### src/rtl/audio_dsm_multi_out.sv
// N-channel first-order delta-sigma 1-bit audio output with a frame FIFO.
// Frames are pushed via valid/ready, popped one per sample period, and modulated every clk.
//
// Ports:
//   clk, reset       system clock, synchronous active-high reset
//   enable           1 = run sample divider and pop frames; 0 = hold regs forced to zero
//   in_data          frame, channel k at [k*WIDTH +: WIDTH], signed two's complement
//   in_valid         frame offered
//   in_ready         FIFO not full
//   fifo_level       frames stored (0..2**FIFO_LOG2)
//   sample_tick      one-cycle pulse at each sample-period boundary
//   underrun         one-cycle pulse: tick with FIFO empty
//   audio_out        1-bit modulator outputs, bit k = channel k
module audio_dsm_multi_out #(
    parameter int CHANNELS  = 2,
    parameter int WIDTH     = 16,
    parameter int DIV       = 408,
    parameter int FIFO_LOG2 = 4
) (
    input  logic                      clk,
    input  logic                      reset,
    input  logic                      enable,
    input  logic [CHANNELS*WIDTH-1:0] in_data,
    input  logic                      in_valid,
    output logic                      in_ready,
    output logic [FIFO_LOG2:0]        fifo_level,
    output logic                      sample_tick,
    output logic                      underrun,
    output logic [CHANNELS-1:0]       audio_out
);

    localparam int DEPTH = 1 << FIFO_LOG2;
    localparam int CW    = (DIV > 1) ? $clog2(DIV) : 1;

    localparam logic [FIFO_LOG2:0]   FULL    = (FIFO_LOG2+1)'(DEPTH);
    localparam logic [FIFO_LOG2:0]   LVL_ONE = (FIFO_LOG2+1)'(1);
    localparam logic [FIFO_LOG2-1:0] PTR_ONE = FIFO_LOG2'(1);
    localparam logic [CW-1:0]        CNT_MAX = CW'(DIV - 1);
    localparam logic [CW-1:0]        CNT_ONE = CW'(1);

    logic [CHANNELS*WIDTH-1:0] mem [DEPTH];
    logic [FIFO_LOG2-1:0]      wr_ptr;
    logic [FIFO_LOG2-1:0]      rd_ptr;
    logic [FIFO_LOG2:0]        level;

    logic [CW-1:0]             cnt;
    logic                      tick_q;

    logic [CHANNELS-1:0][WIDTH-1:0] hold;
    logic [CHANNELS-1:0][WIDTH-1:0] acc;
    logic [CHANNELS-1:0][WIDTH-1:0] u;
    logic [CHANNELS-1:0][WIDTH:0]   sum;

    logic push;
    logic pop;

    // Ready comes from registered level only, so a same-cycle pop never
    // opens a slot for a push when full.
    assign in_ready    = (level != FULL);
    assign fifo_level  = level;
    assign sample_tick = tick_q & enable;
    assign underrun    = sample_tick & (level == '0);
    assign push        = in_valid & in_ready;
    assign pop         = sample_tick & (level != '0);

    // Frame storage needs no reset: pointers alone define validity.
    always_ff @(posedge clk) begin
        if (push) begin
            mem[wr_ptr] <= in_data;
        end
    end

    always_ff @(posedge clk) begin
        if (reset) begin
            wr_ptr <= '0;
            rd_ptr <= '0;
            level  <= '0;
        end else begin
            if (push) begin
                wr_ptr <= wr_ptr + PTR_ONE;
            end
            if (pop) begin
                rd_ptr <= rd_ptr + PTR_ONE;
            end
            if (push && !pop) begin
                level <= level + LVL_ONE;
            end else if (pop && !push) begin
                level <= level - LVL_ONE;
            end
        end
    end

    // Tick is registered: it is raised on the edge where the count wraps,
    // so the first tick lands DIV cycles after enable rises.
    always_ff @(posedge clk) begin
        if (reset || !enable) begin
            cnt    <= '0;
            tick_q <= 1'b0;
        end else if (cnt == CNT_MAX) begin
            cnt    <= '0;
            tick_q <= 1'b1;
        end else begin
            cnt    <= cnt + CNT_ONE;
            tick_q <= 1'b0;
        end
    end

    // Underrun keeps the last frame; disabling parks the output at mid-scale.
    always_ff @(posedge clk) begin
        if (reset || !enable) begin
            hold <= '0;
        end else if (pop) begin
            hold <= mem[rd_ptr];
        end
    end

    // Sign flip turns two's complement into offset binary; the carry out
    // of the accumulator is the 1-bit output.
    always_comb begin
        for (int k = 0; k < CHANNELS; k++) begin
            u[k]   = {~hold[k][WIDTH-1], hold[k][WIDTH-2:0]};
            sum[k] = {1'b0, acc[k]} + {1'b0, u[k]};
        end
    end

    always_ff @(posedge clk) begin
        if (reset) begin
            acc       <= '0;
            audio_out <= '0;
        end else begin
            for (int k = 0; k < CHANNELS; k++) begin
                acc[k]       <= sum[k][WIDTH-1:0];
                audio_out[k] <= sum[k][WIDTH];
            end
        end
    end

endmodule

### config.mk
export PLATFORM = asap7
export DESIGN_NAME = audio_dsm_multi_out
export DESIGN_NICKNAME = d
export VERILOG_FILES = /design/src/rtl/audio_dsm_multi_out.sv
export SDC_FILE = /design/constraint.sdc
export NUM_CORES = 1
export LEC_CHECK = 0
export ABC_AREA = 1
export BUFFER_PORTS_ARGS = -buffer_cell BUFx2_ASAP7_75t_R
export CAP_MARGIN = 20
export CORE_ASPECT_RATIO = 0.6
export CORE_MARGIN = 1.5
export CORE_UTILIZATION = 41
export CORNER = TC
export DETAILED_ROUTE_END_ITERATION = 10
export MAX_ROUTING_LAYER = M5
export PLACE_DENSITY = 0.6
export SLEW_MARGIN = 25
export SYNTH_ARGS = -nofsm -noshare
export SYNTH_HDL_FRONTEND = slang
export SYNTH_SLANG_ARGS = --single-unit
### constraint.sdc
# times in ps, capacitances in fF
create_clock -name clk -period 523 [get_ports clk]
set_input_delay 78.45 -clock clk [delete_from_list [all_inputs] [get_ports clk]]
set_output_delay 78.45 -clock clk [all_outputs]
set_load 2 [all_outputs]
==> metrics.cfg, run 1 <==
[routing]
via_per_inst=8.21
drtAntennaViolNets=0
drc=0
wl_per_cell_um=2.85
wl_um=9620
vias=27700
drt_iter0_drc=525
first_pass_iters=4

[clock_network]
cts-root-buf=BUFx8
path_clk_slew_ps=22
cts_resized=0
holdBufCountCts=0
cts_buffer_depth=3
clock_sinks=601
cts_tree=done
htree_levels=1
clk_latency_ps=108
numCtsBuffers=30
post-cts-setup-buffers=0

[floorplanning]
die-width_um=44.1
die_y_um=27.7
core_um2=999
die_area_mm2=0.00122
num_rows=90
pin_count=46
initial_core_util_pct=41.7

[placed_design]
routabilityCongestion=0.603
dp_hpwl_um=6010
port_buffers=45
placed_cell_area_um2=412

[global_route]
grt_util_all_layers_pct=12.0
grt_max_degree=142
grt_pass1_vias=24600
grt_pass1_wl_um=14300
grt-ovfl-total=0

[setup_path]
required_ps=610
cp_max_fo=22
cp-end-kind=flop
cp-start-kind=flop
criticalPathCategory=reg2reg
cp.arrival_ps=528

[sta]
max_freq_ghz=2.27
worstMarginPinSlew_ps=230
hold_violations=0
slew_viol_final=0
period_needed_ps=441
post-route-period-util_pct=84.3
slew_headroom_pct=28.3
rsz0062_at_grt=false
setup-violations-final=0
finClkSkew_ps=14.3
setup_tns_ps=0

[finish]
fillers=4600
area.growth.synth_to_final_pct=2.70
num-nets-final=3167
drive_gt1_share_pct=20.9
mostFrequentLayoutCells=598 x DFFHQNx1, 573 x AO21x1, 475 x NOR2x1
fin_area_um2=427
n_antenna_cell=0
final_common_cell=DFFHQNx1

[logic_synthesis]
synth_fp_nets=3262
synth_seq_cells=601
ys_types=36
yosysSeqAreaShare_pct=42.1
synthArstFlopShare_pct=0
synth_top_flop_cell=DFFHQNx1
synth_area_um2=416
avgSynthCellArea_um2=0.129
syn-instance-count=3223
yosys_warnings=1

[pwr]
total_power_w=0.00324
vdd_drop_max_mv=2.76
power_per_cell_area_mw_per_mm2=7580
power_leakage_nw=414

[status]
run_status=finished, final reports clean

[job]
maxCapViolations=0

[min_path]
min_path_type=in2reg

==> flip-flops by register name, summed over array words and instances (netlist names) <==
signal / count
audio_out: 2
wr_ptr: 4
hold: 32
tick_q: 1
cnt: 9
rd_ptr: 4
acc: 32
fifo_level: 5
mem: 512
==> final cells by class <==
cell class | instances | area (um2) | area share (%)
Multi-Input combinational cell | 2142 | 209 | 48.9
Timing Repair Buffer | 117 | 12.2 | 2.86
Clock inverter | 8 | 1.09 | 0.256
Tap cell | 226 | 6.59 | 1.54
Sequential cell | 601 | 175 | 41.0
Clock buffer | 48 | 12.6 | 2.95
Inverter | 236 | 10.5 | 2.45
==> synthesized netlist by cell type, types with 20 or more instances <==
cell / number / area [um2]
OA21x2: 296 / 30.2
AND2x2: 34 / 2.97
BUFx6f: 39 / 5.69
OR3x1: 95 / 8.31
NOR2x1: 475 / 41.6
AO21x1: 573 / 50.1
DFFHQNx1: 601 / 175
OAI21x1: 55 / 6.42
BUFx2: 160 / 11.7
BUFx3: 38 / 3.32
NAND2x1: 198 / 17.3
AND3x1: 36 / 3.15
XOR2x2: 34 / 5.45
AOI22x1: 20 / 2.92
INVx1: 235 / 10.3
AO21x2: 80 / 8.16
AOI21x1: 167 / 19.5
==> power breakdown <==
part           switching [W]  total (W)  internal (W)
sequential         0.0000912    0.00173       0.00164
combinational       0.000224   0.000507      0.000283
clock               0.000493    0.00101      0.000513
==> critical path, stage by stage, from the launching register on <==
cell      delay [ps]
DFFHQNx1          70
NAND2x1           33
NOR2x2            21
AOI21x1           52
AND3x1            65
NAND2x2           57
BUFx6f            44
NAND2x1           22
OA21x2            24
==> kinds of logic after synthesis <==
| logic type | Yosys count | synth area share, % |
|---|---|---|
| AOI/OAI and AO/OA | 1231 | 29.9 |
| xor gates and xnor gates | 39 | 1.50 |
| adders and majority gates | 5 | 0.210 |
| buffers and inverters | 480 | 7.65 |
| DFF | 601 | 42.1 |
| and+or+nand+nor | 867 | 18.6 |
==> metal layers <==
layer / track usage [%] / vias to the layer above / wire length [um]
M7: - / - / 0
M6: - / 0 / 0
M5: 0.975 / 0 / 160
M4: 2.25 / 111 / 910
M3: 17.0 / 1405 / 4220
M2: 24.8 / 15700 / 4330
M1: - / 10500 / -
==> through the flow <==
stage               hold WS [ps]  setup slack, ps  instances  utilization, %
global placement            64.4              107       3318            41.3
CTS                         1.87              100       3374            42.7
floorplan                   63.2              175       3223               -
detailed placement          64.5              106       3318            41.3
finish                      8.20             81.9       3378            42.8
global route               0.686             71.3       3378            42.8
==> worst paths after layout <==
kind                                    start           to  slack, ps  cells after the start
worst max-delay path            fifo_level[2]    mem[5][9]         82                      8
worst min-delay path              in_data[10]  mem[15][10]          8                      2
worst max register to register  fifo_level[2]    mem[5][9]         82                      8
worst min register to register      mem[0][8]    mem[0][8]         65                      2
Power figures use the tool's default switching activity.
==> run 2: changes to the inputs <==
Clock period 523 ps to 446 ps, I/O delays scaled along.
==> metrics.cfg, run 2 (synthesis results as in run 1) <==
[finish]
drive_gt1_share_pct=21.4
largestRegisters=mem (512), acc (32), hold (32)
layoutNonFillerInstCount=3398
final_common_cell=DFFHQNx1
num-nets-final=3187
n_antenna_cell=0
largest_reg_flops=512
seqCellArea_um2=175
mostFrequentLayoutCells=598 x DFFHQNx1, 573 x AO21x1, 475 x NOR2x1
area.growth.synth_to_final_pct=3.03
multiInputGateArea_um2=209
fillers=4662
top_register=mem

[clock_network]
cts_buffer_depth=3
holdBufCountCts=26
cts-root-buf=BUFx8
cts_tree=done
clk_latency_ps=108
path_clk_slew_ps=20
clock_sinks=601
numCtsBuffers=30
htree_levels=1
post-cts-setup-buffers=0
cts_resized=0

[sta]
post-route-period-util_pct=88.1
period_needed_ps=393
setup_tns_ps=0
setup-violations-final=0
rsz0062_at_grt=false
worstMarginPinSlew_ps=216
hold_violations=0
max_freq_ghz=2.55
slew_viol_final=0
fin_ws_ps=53.3
slew_headroom_pct=32.6
finClkSkew_ps=13.2

[routing]
highest_layer=M5
via_per_inst=8.16
drt_iter0_drc=513
drtAntennaViolNets=0
wl_um=9640
wl_m3_um=4170
wl_per_cell_um=2.84
first_pass_iters=4
route.layer.m2.wl_um=4440
vias=27700
drc=0
wl_m4_um=870

[pwr]
power_per_cell_area_mw_per_mm2=8790
total_power_w=0.00377
power_leakage_nw=414
vdd_drop_max_mv=4.03

[placed_design]
dpl_worst_slack_ps=66.5
dpl.cell_count=3314
dp_hpwl_um=5880
routabilityCongestion=0.619
port_buffers=45

[global_route]
grt_pass1_vias=24600
grt_pass1_wl_um=14300
grt-ovfl-total=0
grt_util_all_layers_pct=12.0
grt_max_degree=117

[floorplanning]
die_area_mm2=0.00122
num_rows=90
die_y_um=27.7
initial_core_util_pct=41.7
pin_count=46
core_um2=999
die-width_um=44.1

[status]
run_status=finished, final reports clean

[min_path]
min_path_type=in2reg

[setup_path]
criticalPathCategory=reg2reg
required_ps=534
cp-start-kind=flop
cp.arrival_ps=481
cp_max_fo=64
cp-end-kind=flop

[job]
maxCapViolations=0

run 2: cell types whose count changed in the layout (fill, tap and decap cells not counted), sizes merged:
cell / before / now
CKINVDC: 1 / 3
BUF: 165 / 185
INV: 243 / 241
run 2: layout make-up:
cell class,instances,area share (%)
Sequential cell,601,40.9
Clock buffer,48,2.80
Tap cell,226,1.54
Clock inverter,8,0.350
Timing Repair Buffer,137,3.21
Multi-Input combinational cell,2142,48.7
Inverter,236,2.45
run 2: critical path: stages, from the launching register on:
cell,delay [ps]
DFFHQNx1,69
NAND2x1,33
NOR2x2,21
AOI21x1,31
AND3x1,60
NAND2x2,15
BUFx10,32
NAND2x1,34
OA21x2,27
run 2: path summary, 6_finish.rpt:
| check | start | end | slack, ps | cells after the start |
|---|---|---|---|---|
| worst max-delay path | fifo_level[2] | mem[6][0] | 53 | 8 |
| worst min-delay path | reset | cnt[4] | 6 | 3 |
| worst max register to register | fifo_level[2] | mem[6][0] | 53 | 8 |
| worst min register to register | mem[5][8] | mem[5][8] | 65 | 2 |
run 2: metal layers:
metal / vias to the layer above / GRT usage, %
M5: 0 / 0.988
M2: 15700 / 25.3
M4: 119 / 1.76
M7: - / -
M1: 10500 / -
M3: 1419 / 16.8
M6: 0 / -
run 2: stage by stage:
step	hold slack [ps]	util [%]	cell area, um2
floorplan	63.2	-	416
global placement	64.4	41.3	412
detailed placement	64.4	41.3	412
CTS	0.984	42.8	428
global route	2.46	42.9	429
finish	5.92	42.9	429
run 2: power by group:
group	leakage, nW	total [W]	switching, W	internal [W]
Clock	19.6	0.00114	0.000571	0.000573
Sequential	132	0.00203	0.000107	0.00192
Combinational	263	0.000598	0.000263	0.000335
==> run 3: changes to the inputs <==
Settings changed: CORE_UTILIZATION 41 to 65, CTS_BUF_LIST set to BUFx4_ASAP7_75t_R BUFx8_ASAP7_75t_R, PLACE_DENSITY 0.6 to 0.86, SKIP_CTS_REPAIR_TIMING set to 1.
==> metrics.cfg, run 3 (synthesis results as in run 1) <==
[status]
run_status=finished, final reports clean

[clock_network]
cts_buffer_depth=3
path_clk_slew_ps=17
cts_tree=done
clock_sinks=601
cts-root-buf=BUFx8
htree_levels=3
clk_latency_ps=92
numCtsBuffers=66

[sta]
worstMarginPinSlew_ps=215
fin_ws_ps=57.0
slew_viol_final=0
max_freq_ghz=2.57
hold_violations=0
rsz0062_at_grt=false
hold-worst-slack_ps=16.1
setup_tns_ps=0
setup-violations-final=0
period_needed_ps=389
slew_headroom_pct=32.8
finClkSkew_ps=6.69
post-route-period-util_pct=87.2

[placed_design]
dp_hpwl_um=5450
port_buffers=45
dpl_worst_slack_ps=77.6
routabilityCongestion=0.624
placed_cell_area_um2=411

[routing]
wl_m4_um=1300
via_per_inst=8.29
wl_per_cell_um=2.63
highest_layer=M5
drc=0
wl_um=8880
vias=28100
drtAntennaViolNets=0
wl_m3_um=4030
drt_iter0_drc=600
route.layer.m2.wl_um=3320
first_pass_iters=4

[min_path]
min-delay-start=in_data[1]
hold-path-endpoint=mem[8][1]
min_path_type=in2reg
min_path_cells=2

[pwr]
power_per_cell_area_mw_per_mm2=9120
power_leakage_nw=413
switchingPower_w=0.000934
clock_power_share_pct=32.6
power_frac_seq_pct=52.1
vdd_drop_max_mv=5.70
combinationalPowerShare_pct=15.3
p_int_w=0.00297
switching_share_pct=23.9

[floorplanning]
initial_core_util_pct=65.6
die-width_um=35.7
pin_count=46
die_y_um=22.6
num_rows=72
core_um2=634
die_area_um2=806

[setup_path]
r2r_slack_ps=57
cp_top_family=simple AND/OR/NAND/NOR gates
crit_slowest_cell=DFFHQNx1
reg2reg_depth=10
max_stage_delay_ps=68
cp-end-kind=flop
reg2reg_from=fifo_level[2]
timing.rr.end=mem[13][12]
crit_chain=NAND2x1 -> NOR2x2 -> AOI21x1 -> BUFx3 -> AND2x4 -> NAND2x2 -> NOR2x2 -> BUFx10 -> NOR2x1 -> AO21x1
cp-start-kind=flop
cp_max_fo=60
cp.arrival_ps=471
crit_buf_inv=2
crit_top_cell=NOR2x2
required_ps=528
criticalPathCategory=reg2reg

[global_route]
grt_pass1_wl_um=13700
grt_util_all_layers_pct=17.0
grt-ovfl-total=0
grt_pass1_vias=25600
grt_max_degree=142

[finish]
largest_reg_flops=512
largestRegisters=mem (512), acc (32), hold (32)
final_core_util_pct=67.5
mostFrequentLayoutCells=598 x DFFHQNx1, 573 x AO21x1, 475 x NOR2x1
num-nets-final=3197
fin_area_um2=428
n_antenna_cell=0
fillers=2986
final_common_cell=DFFHQNx1
top_register=mem
drive_gt1_share_pct=22.2
area.growth.synth_to_final_pct=2.97

[job]
maxCapViolations=0

[run 3: changes by cell type in the layout (fill, tap and decap cells not counted), moves of 2 or more]
cell and delta:
BUFx2 -32, CKINVDCx11 -2, INVx5 -2, INVx2 +4, BUFx24 -4, BUFx4 +22, BUFx10 -4, BUFx16f -27
BUFx4f -6, BUFx8 +79
[run 3: metal layers]
layer | global-route usage, % | vias to the layer above
M7 | - | -
M6 | - | 0
M5 | 2.51 | 0
M4 | 3.43 | 219
M3 | 24.9 | 2094
M2 | 33.1 | 15200
M1 | - | 10600
[run 3: layout make-up]
type / instances / area (um2) / share of cell area (%)
clock buffers: 104 / 16.6 / 3.87
clock inverters: 8 / 0.539 / 0.126
inverters: 236 / 10.5 / 2.45
multi-input cells: 2142 / 209 / 48.8
flip-flops and latches: 601 / 175 / 40.9
well taps: 181 / 5.28 / 1.23
repair buffers: 111 / 11.2 / 2.62
[run 3: worst max-delay path by stage]
stage | endpoint | slack (ps) | startpoint | cells after the start
after floorplan | fifo_level[3] | 98 | fifo_level[2] | 10
after global placement | mem[4][12] | 82 | fifo_level[2] | 9
after detailed placement | mem[4][12] | 78 | fifo_level[2] | 9
after CTS | mem[12][12] | 71 | fifo_level[2] | 10
after global routing | mem[12][12] | 42 | fifo_level[2] | 10
final | mem[13][12] | 57 | fifo_level[2] | 10
[run 3: power groups by stage]
stage / Clock, W / Sequential (W) / Combinational, W
after floorplan: 0 / 0.00207 / 0.000543
after global placement: 0 / 0.00208 / 0.000577
after detailed placement: 0 / 0.00209 / 0.000589
after CTS: 0.00127 / 0.00204 / 0.000593
after global routing: 0.00132 / 0.00204 / 0.000624
final: 0.00127 / 0.00203 / 0.000596
[run 3: metrics by stage]
step | std cells | power, W
3_3_place_gp | 3271 | 0.00266
3_5_place_dp | 3271 | 0.00268
4_1_cts | 3383 | 0.00390
5_1_grt | 3383 | 0.00399
2_1_floorplan | 3223 | 0.00262
6_report | 3383 | 0.00390
[run 3: worst register-to-register path: cells and delay by family (launching register included)]
family / cells / stage delay, ps
DFF: 1 / 68
and+or+nand+nor: 6 / 200
buffers and inverters: 2 / 68
AOI/OAI and AO/OA: 2 / 44
